<file path="src/rtl/ps2_rx_fifo.sv">
// ps2_rx_fifo: PS/2 device-to-host receiver with deglitch filters, frame checking
// (start, odd parity, stop, inter-bit timeout) and a first-word-fall-through byte FIFO
// drained by a valid/ready handshake.
//
// Optional build macro: PS2_PARITY_CHECK_EN
//   defined   -> frames with a parity mismatch are dropped and o_ParityErr pulses
//   undefined -> the parity bit is clocked through but ignored; o_ParityErr stays 0
//
// Handshake: o_Valid is high whenever the FIFO holds a byte and o_Data shows the head
// entry; a pop happens on every rising edge of i_clk where o_Valid and i_Ready are both
// high. o_Valid does not depend on i_Ready, and i_Ready is ignored while o_Valid is low.
//
// Debug: o_state exposes the frame FSM (0=IDLE, 1=DATA, 2=PARITY, 3=STOP).
module ps2_rx_fifo #(
  parameter int FILTER_LEN  = 8,
  parameter int FIFO_DEPTH  = 16,
  parameter int TIMEOUT_CYC = 10000
) (
  input  logic                            i_clk,
  input  logic                            i_rst,
  input  logic                            i_PS2C,
  input  logic                            i_PS2D,
  output logic [7:0]                      o_Data,
  output logic                            o_Valid,
  input  logic                            i_Ready,
  output logic [$clog2(FIFO_DEPTH+1)-1:0] o_Level,
  output logic                            o_FrameErr,
  output logic                            o_ParityErr,
  output logic                            o_Overflow,
  output logic [1:0]                      o_state
);

  localparam int AW = $clog2(FIFO_DEPTH);
  localparam int LW = $clog2(FIFO_DEPTH + 1);
  localparam int TW = $clog2(TIMEOUT_CYC + 1);

  typedef enum logic [1:0] {
    S_IDLE   = 2'd0,
    S_DATA   = 2'd1,
    S_PARITY = 2'd2,
    S_STOP   = 2'd3
  } state_t;

  // ---------------------------------------------------------------------------
  // Deglitch filters
  // ---------------------------------------------------------------------------
  logic [FILTER_LEN-1:0] c_sr, d_sr;
  logic [FILTER_LEN-1:0] c_sr_nxt, d_sr_nxt;
  logic                  c_filt, d_filt, c_prev;
  logic                  fall;

  // The level decision looks at the register contents including this cycle's
  // sample, so a clean pin change reaches the filtered level FILTER_LEN cycles later.
  assign c_sr_nxt = {c_sr[FILTER_LEN-2:0], i_PS2C};
  assign d_sr_nxt = {d_sr[FILTER_LEN-2:0], i_PS2D};

  // Shift both pins in and switch each filtered level only on a unanimous history.
  always_ff @(posedge i_clk) begin
    if (i_rst) begin
      c_sr   <= '1;
      d_sr   <= '1;
      c_filt <= 1'b1;
      d_filt <= 1'b1;
      c_prev <= 1'b1;
    end else begin
      c_sr   <= c_sr_nxt;
      d_sr   <= d_sr_nxt;
      if (&c_sr_nxt)       c_filt <= 1'b1;
      else if (~|c_sr_nxt) c_filt <= 1'b0;
      if (&d_sr_nxt)       d_filt <= 1'b1;
      else if (~|d_sr_nxt) d_filt <= 1'b0;
      c_prev <= c_filt;
    end
  end

  assign fall = c_prev & ~c_filt;

  // ---------------------------------------------------------------------------
  // Frame FSM
  // ---------------------------------------------------------------------------
  state_t        state;
  logic [2:0]    bit_cnt;
  logic [7:0]    shreg;
  logic [TW-1:0] tmo_cnt;
  logic [TW-1:0] tmo_inc;
  logic          timeout_hit;
  logic          parity_ok;
  logic          push_req;
  logic          frame_err_q;
  logic          parity_err_q;

`ifdef PS2_PARITY_CHECK_EN
  logic par_bit;
  // Odd parity: data bits plus parity bit must hold an odd number of ones.
  assign parity_ok = ^{shreg, par_bit};
`else
  assign parity_ok = 1'b1;
`endif

  // Saturating increment so a long idle gap can never wrap back below the limit.
  assign tmo_inc     = (tmo_cnt == TW'(TIMEOUT_CYC)) ? tmo_cnt : tmo_cnt + TW'(1);
  assign timeout_hit = (state != S_IDLE) && !fall && (tmo_inc == TW'(TIMEOUT_CYC));

  // The byte is written on the very cycle the stop-bit fall is seen.
  assign push_req = fall && (state == S_STOP) && d_filt && parity_ok;

  // Walk the 11-bit frame on filtered falls; a timeout abandons the frame.
  always_ff @(posedge i_clk) begin
    if (i_rst) begin
      state        <= S_IDLE;
      bit_cnt      <= 3'd0;
      shreg        <= 8'h00;
      tmo_cnt      <= '0;
      frame_err_q  <= 1'b0;
      parity_err_q <= 1'b0;
`ifdef PS2_PARITY_CHECK_EN
      par_bit      <= 1'b0;
`endif
    end else begin
      frame_err_q  <= 1'b0;
      parity_err_q <= 1'b0;
      if (fall)                  tmo_cnt <= '0;
      else if (state != S_IDLE)  tmo_cnt <= tmo_inc;
      case (state)
        S_IDLE: begin
          // A high data line on a fall is not a start bit; ignore it quietly.
          if (fall && !d_filt) begin
            state   <= S_DATA;
            bit_cnt <= 3'd0;
          end
        end
        S_DATA: begin
          if (fall) begin
            shreg   <= {d_filt, shreg[7:1]};
            bit_cnt <= bit_cnt + 3'd1;
            if (bit_cnt == 3'd7) state <= S_PARITY;
          end
        end
        S_PARITY: begin
          if (fall) begin
`ifdef PS2_PARITY_CHECK_EN
            par_bit <= d_filt;
`endif
            state   <= S_STOP;
          end
        end
        S_STOP: begin
          if (fall) begin
            state <= S_IDLE;
            if (!d_filt)         frame_err_q  <= 1'b1;
            else if (!parity_ok) parity_err_q <= 1'b1;
          end
        end
        default: state <= S_IDLE;
      endcase
      if (timeout_hit) begin
        frame_err_q <= 1'b1;
        state       <= S_IDLE;
      end
    end
  end

  assign o_FrameErr  = frame_err_q;
  assign o_ParityErr = parity_err_q;
  assign o_state     = state;

  // ---------------------------------------------------------------------------
  // FWFT FIFO
  // ---------------------------------------------------------------------------
  logic [7:0]    mem [FIFO_DEPTH];
  logic [AW-1:0] wr_ptr, rd_ptr;
  logic [LW-1:0] count;
  logic          full, pop, push_acc, ovf_q;

  assign full     = (count == LW'(FIFO_DEPTH));
  assign pop      = o_Valid & i_Ready;
  // A simultaneous pop frees the slot, so a push into a full FIFO is still taken.
  assign push_acc = push_req & (!full | pop);

  // Storage array; entries are only visible through o_Data while o_Valid is high.
  always_ff @(posedge i_clk) begin
    if (push_acc) mem[wr_ptr] <= shreg;
  end

  // Pointers, occupancy and the overflow pulse.
  always_ff @(posedge i_clk) begin
    if (i_rst) begin
      wr_ptr <= '0;
      rd_ptr <= '0;
      count  <= '0;
      ovf_q  <= 1'b0;
    end else begin
      ovf_q <= push_req & full & !pop;
      if (push_acc) wr_ptr <= wr_ptr + AW'(1);
      if (pop)      rd_ptr <= rd_ptr + AW'(1);
      case ({push_acc, pop})
        2'b10:   count <= count + LW'(1);
        2'b01:   count <= count - LW'(1);
        default: count <= count;
      endcase
    end
  end

  assign o_Valid    = (count != '0);
  assign o_Data     = o_Valid ? mem[rd_ptr] : 8'h00;
  assign o_Level    = count;
  assign o_Overflow = ovf_q;

endmodule

</file>
<file path="config.mk">
export PLATFORM = asap7
export DESIGN_NAME = ps2_rx_fifo
export DESIGN_NICKNAME = d
export VERILOG_FILES = /design/src/rtl/ps2_rx_fifo.sv
export SDC_FILE = /design/constraint.sdc
export NUM_CORES = 1
export LEC_CHECK = 0
export BUFFER_PORTS_ARGS = -buffer_cell BUFx2_ASAP7_75t_R
export CAP_MARGIN = 20
export CORE_UTILIZATION = 44
export CORNER = BC
export CTS_CLUSTER_SIZE = 10
export DETAILED_ROUTE_END_ITERATION = 8
export SLEW_MARGIN = 15
export SYNTH_ARGS = -nofsm -noshare
export SYNTH_HDL_FRONTEND = slang
export SYNTH_SLANG_ARGS = --single-unit
</file>
<file path="constraint.sdc">
# times in ps, capacitances in fF
create_clock -name i_clk -period 270 [get_ports i_clk]
set_clock_uncertainty 5 [all_clocks]
set_input_delay 0 -clock i_clk [delete_from_list [all_inputs] [get_ports i_clk]]
set_output_delay 0 -clock i_clk [all_outputs]
set_load 5 [all_outputs]
</file>
After elaboration in Yosys (flattened, before gate mapping)

Memories as Yosys holds them, arrays and structs flattened. A register that Yosys moved wholly into a read port is not among the register bits.
Index checks and enable logic that the tools add are counted.

Add/subtract/negate cells: 6
Equal/unequal tests: 14
Multiplexer cells: 20
Bitwise logic cells: 7
Reduce and logical (&&, ||, !) cells: 25

Operators with widths:

| cell                                                            | count |
|---|---|
| 14-bit equality test, second input constant                     | 2 |
| 8-bit AND reduction                                             | 2 |
| 8-bit OR reduction                                              | 2 |
| 14-bit by 1-bit adder with 14-bit output, second input constant | 1 |
| 14-bit 2-to-1 mux                                               | 1 |
| 2-bit 2-to-1 mux                                                | 5 |
| 2-bit != test, second input constant                            | 5 |
| 5-bit one-hot mux with 2 select lines                           | 1 |
| 4-bit by 1-bit adder with 4-bit output, second input constant   | 2 |
| 4-bit 2-to-1 mux                                                | 2 |
| 8-bit 2-to-1 mux                                                | 1 |
| 2-bit one-hot mux with 4 select lines                           | 1 |
| 2-bit OR reduction                                              | 4 |
| 2-bit equality test, second input constant                      | 3 |
| 1-bit 2-to-1 mux                                                | 6 |
| 3-bit 2-to-1 mux                                                | 2 |
| 3-bit one-hot mux with 2 select lines                           | 1 |
| 2-bit nonzero test                                              | 3 |
| 5-bit by 1-bit adder with 5-bit output, second input constant   | 1 |
| 1-bit bitwise AND                                               | 5 |
| 5-bit equality test, second input constant                      | 1 |
| 1-bit logical AND                                               | 5 |
| 5-bit AND reduction                                             | 1 |
| 5-bit nonzero test                                              | 1 |
| 10 further kinds                                                | 14 |

Flip-flop bits (word level): 59
Bits in writable memories: 128
Input port bits: 5
Output and inout port bits: 19
Word-level logic and storage cells: 87
Memories: 1

Memories:

| memory | words | bits a word | rd ports | clocked after memory_dff | wr ports | line | text |
|---|---|---|---|---|---|---|---|
| mem    | 16    | 8           | 1        | 1                        | 1        | 170  | `logic [7:0] mem [FIFO_DEPTH];` |

Depth between registers and ports, before layout

Depth in word-level cells: 7
Depth in mapped cells: 13
Mapped depth without buffers: 11

Worst setup path before layout

OpenSTA, ideal clock, no wires.

Path kind: register to register
Start: reg c_filt
End: reg count[3] (netlist: o_Level[3])
Setup time: 6.9 ps
Arrival: 294.6 ps
Data required time: 258.1 ps
Setup slack: -36.5 ps
Cell stages (with the launch flop): 14
Path buffers: 2
Clock period less this slack: 306.5 ps
Cell sequence: DFFHQNx1 -> BUFx4f -> INVx1 -> OR5x1 -> BUFx3 -> NAND2x1 -> INVx2 -> FAx1 -> INVx1 -> FAx1 -> INVx1 -> OR3x1 -> OA211x2 -> OA21x2

Longest elaborated chain between the ends: 7
Elaborated cells on any way between the ends: 9
Classes of those cells: eq/ne (2); mux (1); bitwise (3); reduce/logical (3)

RTL lines:

| element                                                                                      | line | text |
|---|---|---|
| from (decl)                                                                                  | 49   | `logic c_filt, d_filt, c_prev;` |
| from (signal assigned)                                                                       | 62   | `c_filt <= 1'b1;` |
| from (signal assigned)                                                                       | 68   | `if (&c_sr_nxt) c_filt <= 1'b1;` |
| from (signal assigned)                                                                       | 69   | `else if (~\|c_sr_nxt) c_filt <= 1'b0;` |
| 1-bit NOT (*)                                                                                | 76   | `assign fall = c_prev & ~c_filt;` |
| 1-bit bitwise AND (*)                                                                        | 76   |  |
| 1-bit logical AND (*) (2 in series)                                                          | 105  | `assign push_req = fall && (state == S_STOP) && d_filt && parity_ok;` |
| 1-bit bitwise AND (*)                                                                        | 178  | `assign push_acc = push_req & (!full \| pop);` |
| 2-bit by 1-bit equality test with 1-bit output / 2-bit equality test (equally long branches) | 196  | `case ({push_acc, pop})` |
| 5-bit one-hot mux with 2 select lines / 2-bit nonzero test (equally long branches)           | -    |  |
| to (signal assigned)                                                                         | 197  | `2'b10: count <= count + LW'(1);` |
| to (signal assigned)                                                                         | 198  | `2'b01: count <= count - LW'(1);` |
| to (signal assigned)                                                                         | 199  | `default: count <= count;` |
| to (decl)                                                                                    | 172  | `logic [LW-1:0] count;` |

Every way passes the cells marked *; elsewhere a longest branch is shown, timed or not.
A chain may end at the register's enable or synchronous reset.

==> flow_metrics.env <==
export IMPL_fillers=1535
export IMPL_route_m3_wl_um=1231
export IMPL_rsz0062_at_grt="true"
export IMPL_startpoint_type="flop"
export IMPL_overflow=0
export IMPL_worstMarginPinSlew_ps=116.1
export IMPL_synth_area_leaders="DFFHQNx1 (41%), NAND2x1 (11%), OA211x2 (6.9%)"
export IMPL_power_density_mw_per_mm2=20740
export IMPL_wl_m4_um=165
export IMPL_dr_pass1_iters=4
export IMPL_setup_ws_ps=-4.048
export IMPL_num_vias=8901
export IMPL_cp_required_ps=265
export IMPL_yosysTopAreaCell="DFFHQNx1"
export IMPL_post_place_ws_ps=8.419
export IMPL_fin_crit_ps=274.0
export IMPL_syn_area_um2=134.4
export IMPL_dp_hpwl_um=1730
export IMPL_syn_avg_cell_area_um2=0.1278
export IMPL_coreArea_um2=301.4
export IMPL_synth_async_reset_ratio_pct=0
export IMPL_pin_count=24
export IMPL_maxCapViolCount=0
export IMPL_drive_above_1_share_pct=35.64
export IMPL_grt_pass1_wl_um=4068
export IMPL_clk_root_buffer_cell="BUFx4"
export IMPL_worstPathArrival_ps=269
export IMPL_placed_cells=1164
export IMPL_p_leak_uw=0.1089
export IMPL_synthFlopType="DFFHQNx1"
export IMPL_grt_max_degree=33
export IMPL_dieArea_um2=379.4
export IMPL_setup_viol_count_final=8
export IMPL_end_kind="output pin"
export IMPL_post_route_period_util_pct=101.5
export IMPL_drv_slew=0
export IMPL_wire_per_inst_um=2.115
export IMPL_relSlewSlack_pct=63.72
export IMPL_initial_core_util_pct=44.59
export IMPL_synthCells=1052
export IMPL_numPortBuffers=22
export IMPL_m2_length_um=1179
export IMPL_clk_latency_ps=65
export IMPL_final_area_um2=147.2
export IMPL_synthDistinctLibCells=35
export IMPL_clk_path_buf_depth=2
export IMPL_finalHoldViolations=0
export IMPL_vias_per_cell=7.248
export IMPL_cts_tree="built"
export IMPL_placementRows=64
export IMPL_fp_dieW_um=19.48
export IMPL_yosysSeqAreaShare_pct=41.44
export IMPL_clkTransAtPathRegs_ps=16
export IMPL_syn_nets=1059
export IMPL_ant_nets=0
export IMPL_worst_path_max_fanout=15
export IMPL_gp_congestion=0.5464
export IMPL_yosysTopAreaCellShare_pct=41.44
export IMPL_critPathKind="flop to output pin"
export IMPL_drc=0
export IMPL_areaGrowthSynthToFinish_pct=9.504
export IMPL_status="complete, but fails checks"
export IMPL_diodes=0
export IMPL_synth_seq_cells=191
export IMPL_clkSinkCount=191
export IMPL_finalNetCount=1094
export IMPL_timing_fmax_mhz=3649
export IMPL_cts_max_level=4
export IMPL_grt_usage_pct=8.381
export IMPL_final_cells=1228
export IMPL_die_h_um=19.48
export IMPL_cts_made_buffers=17
export IMPL_ir_worst_vdd_mv=6.475
export IMPL_place_area_um2=137.3
export IMPL_ys_warn_count=1
export IMPL_grt_pass1_vias=7888
export IMPL_min_path_type="input pin to flop"
export IMPL_drt_initial_drc_count=174
export IMPL_routed_wl_um=2597
export IMPL_violations="setup timing"
## final timing paths
path	start	to	slack, ps	cells after the start
max	flop	o_Data[0]	-4	7
min reg2reg	d_sr[5]	d_sr[6]	29	1
min	i_PS2C	c_sr[0]	4	7
max reg2reg	o_Level[1]	o_Level[3]	12	11
## critical path: stages (launching register included)
cell and delay (ps):
DFFHQNx3 55, BUFx6f 20, BUFx6f 17, OA211x2 25, OR3x1 22, OA211x2 27
OA21x2 19, BUFx6f 14
## layout make-up
type                    count  area [um^2]  share of cell area (%)
tie cells                   1      0.04374                 0.02972
well taps                 128        3.732                   2.536
repair buffers             92        9.360                   6.360
inverters                 109        4.826                   3.279
flip-flops and latches    191        55.72                   37.86
clock buffers              26        5.001                   3.398
multi-input cells         675        68.02                   46.22
clock inverters             6       0.4666                  0.3170
## cell usage after synthesis, drive strengths merged, types with 11 or more instances
| library cell | n |
|---|---|
| AO21 | 24 |
| OR3 | 38 |
| NOR2 | 18 |
| AND2 | 85 |
| OR2 | 11 |
| AND3 | 30 |
| AOI21 | 71 |
| AND5 | 15 |
| OA211 | 80 |
| NAND2 | 162 |
| INV | 109 |
| BUF | 76 |
| OR4 | 18 |
| OA21 | 77 |
| DFFHQN | 191 |
## flip-flops by register name, indices dropped and copies added (netlist names), named ones only
name,flops
c_filt,1
tmo_cnt,14
o_state,2
shreg,8
mem,128
bit_cnt,3
d_filt,1
o_FrameErr,1
c_prev,1
o_Level,5
rd_ptr,4
wr_ptr,4
o_Overflow,1
d_sr,7
c_sr,7
## stage by stage
stage	setup TNS (ps)	hold WS (ps)	power (uW)	utilization [%]
final	-20.38	4.049	3052	48.83
after global routing	-77.06	1.520	3129	48.83
after CTS	-26.95	1.298	3051	48.61
after detailed placement	0	12.99	2035	45.56
after global placement	0	12.97	2035	45.56
after floorplan	-26.85	0.2398	1863	-
## power breakdown
part           switching [uW]  internal (uW)
sequential               16.9           1110
combinational             484            528
clock                     398            521
total                     898           2150
## cells by family after synthesis
family,Yosys count,synth area share [%]
AO/OA/AOI/OAI,264,21.63
other,1,0.03255
flip-flops,191,41.44
adder cells (fa/ha/maj),2,0.3038
XOR/XNOR,7,0.8570
buffers and inverters,185,8.006
AND/OR/NAND/NOR,402,27.73
## layout by cell type (no fill, tap or decap), types with 5 or more instances in the layout
master and count:
AND2x2 84, AND3x1 30, AND4x1 9, AND5x1 12
AO21x1 24, AOI21x1 71, BUFx10 16, BUFx12 5
BUFx2 32, BUFx3 38, BUFx4f 6, BUFx6f 13
DFFHQNx1 190, INVx1 106, INVx3 6, NAND2x1 160
NOR2x1 18, OA211x2 80, OA21x2 77, OAI21x1 9
OR2x2 11, OR3x1 38, OR4x1 18, OR5x1 10
## metal layers
metal  part of all wire (%)  track usage, %  vias to the layer above
M1                        -               -                     3594
M2                       45           21.13                     4951
M3                       47           16.30                      335
M4                      6.4           1.971                       21
M5                     0.81           1.344                        0
M6                        0               0                        0
M7                        0               0                        -
## timing repair
item | in CTS | in global routing
pin swaps | 3 | 6
hold buffers | 18 | 0
endpoints found under the hold margin | 24 | 0
gates cloned | 6 | 2
setup buffers | 3 | 3
endpoints found under the setup margin | 8 | 9
gates resized for setup | 40 | 4
Note: power is estimated with default switching activity, not from simulation.
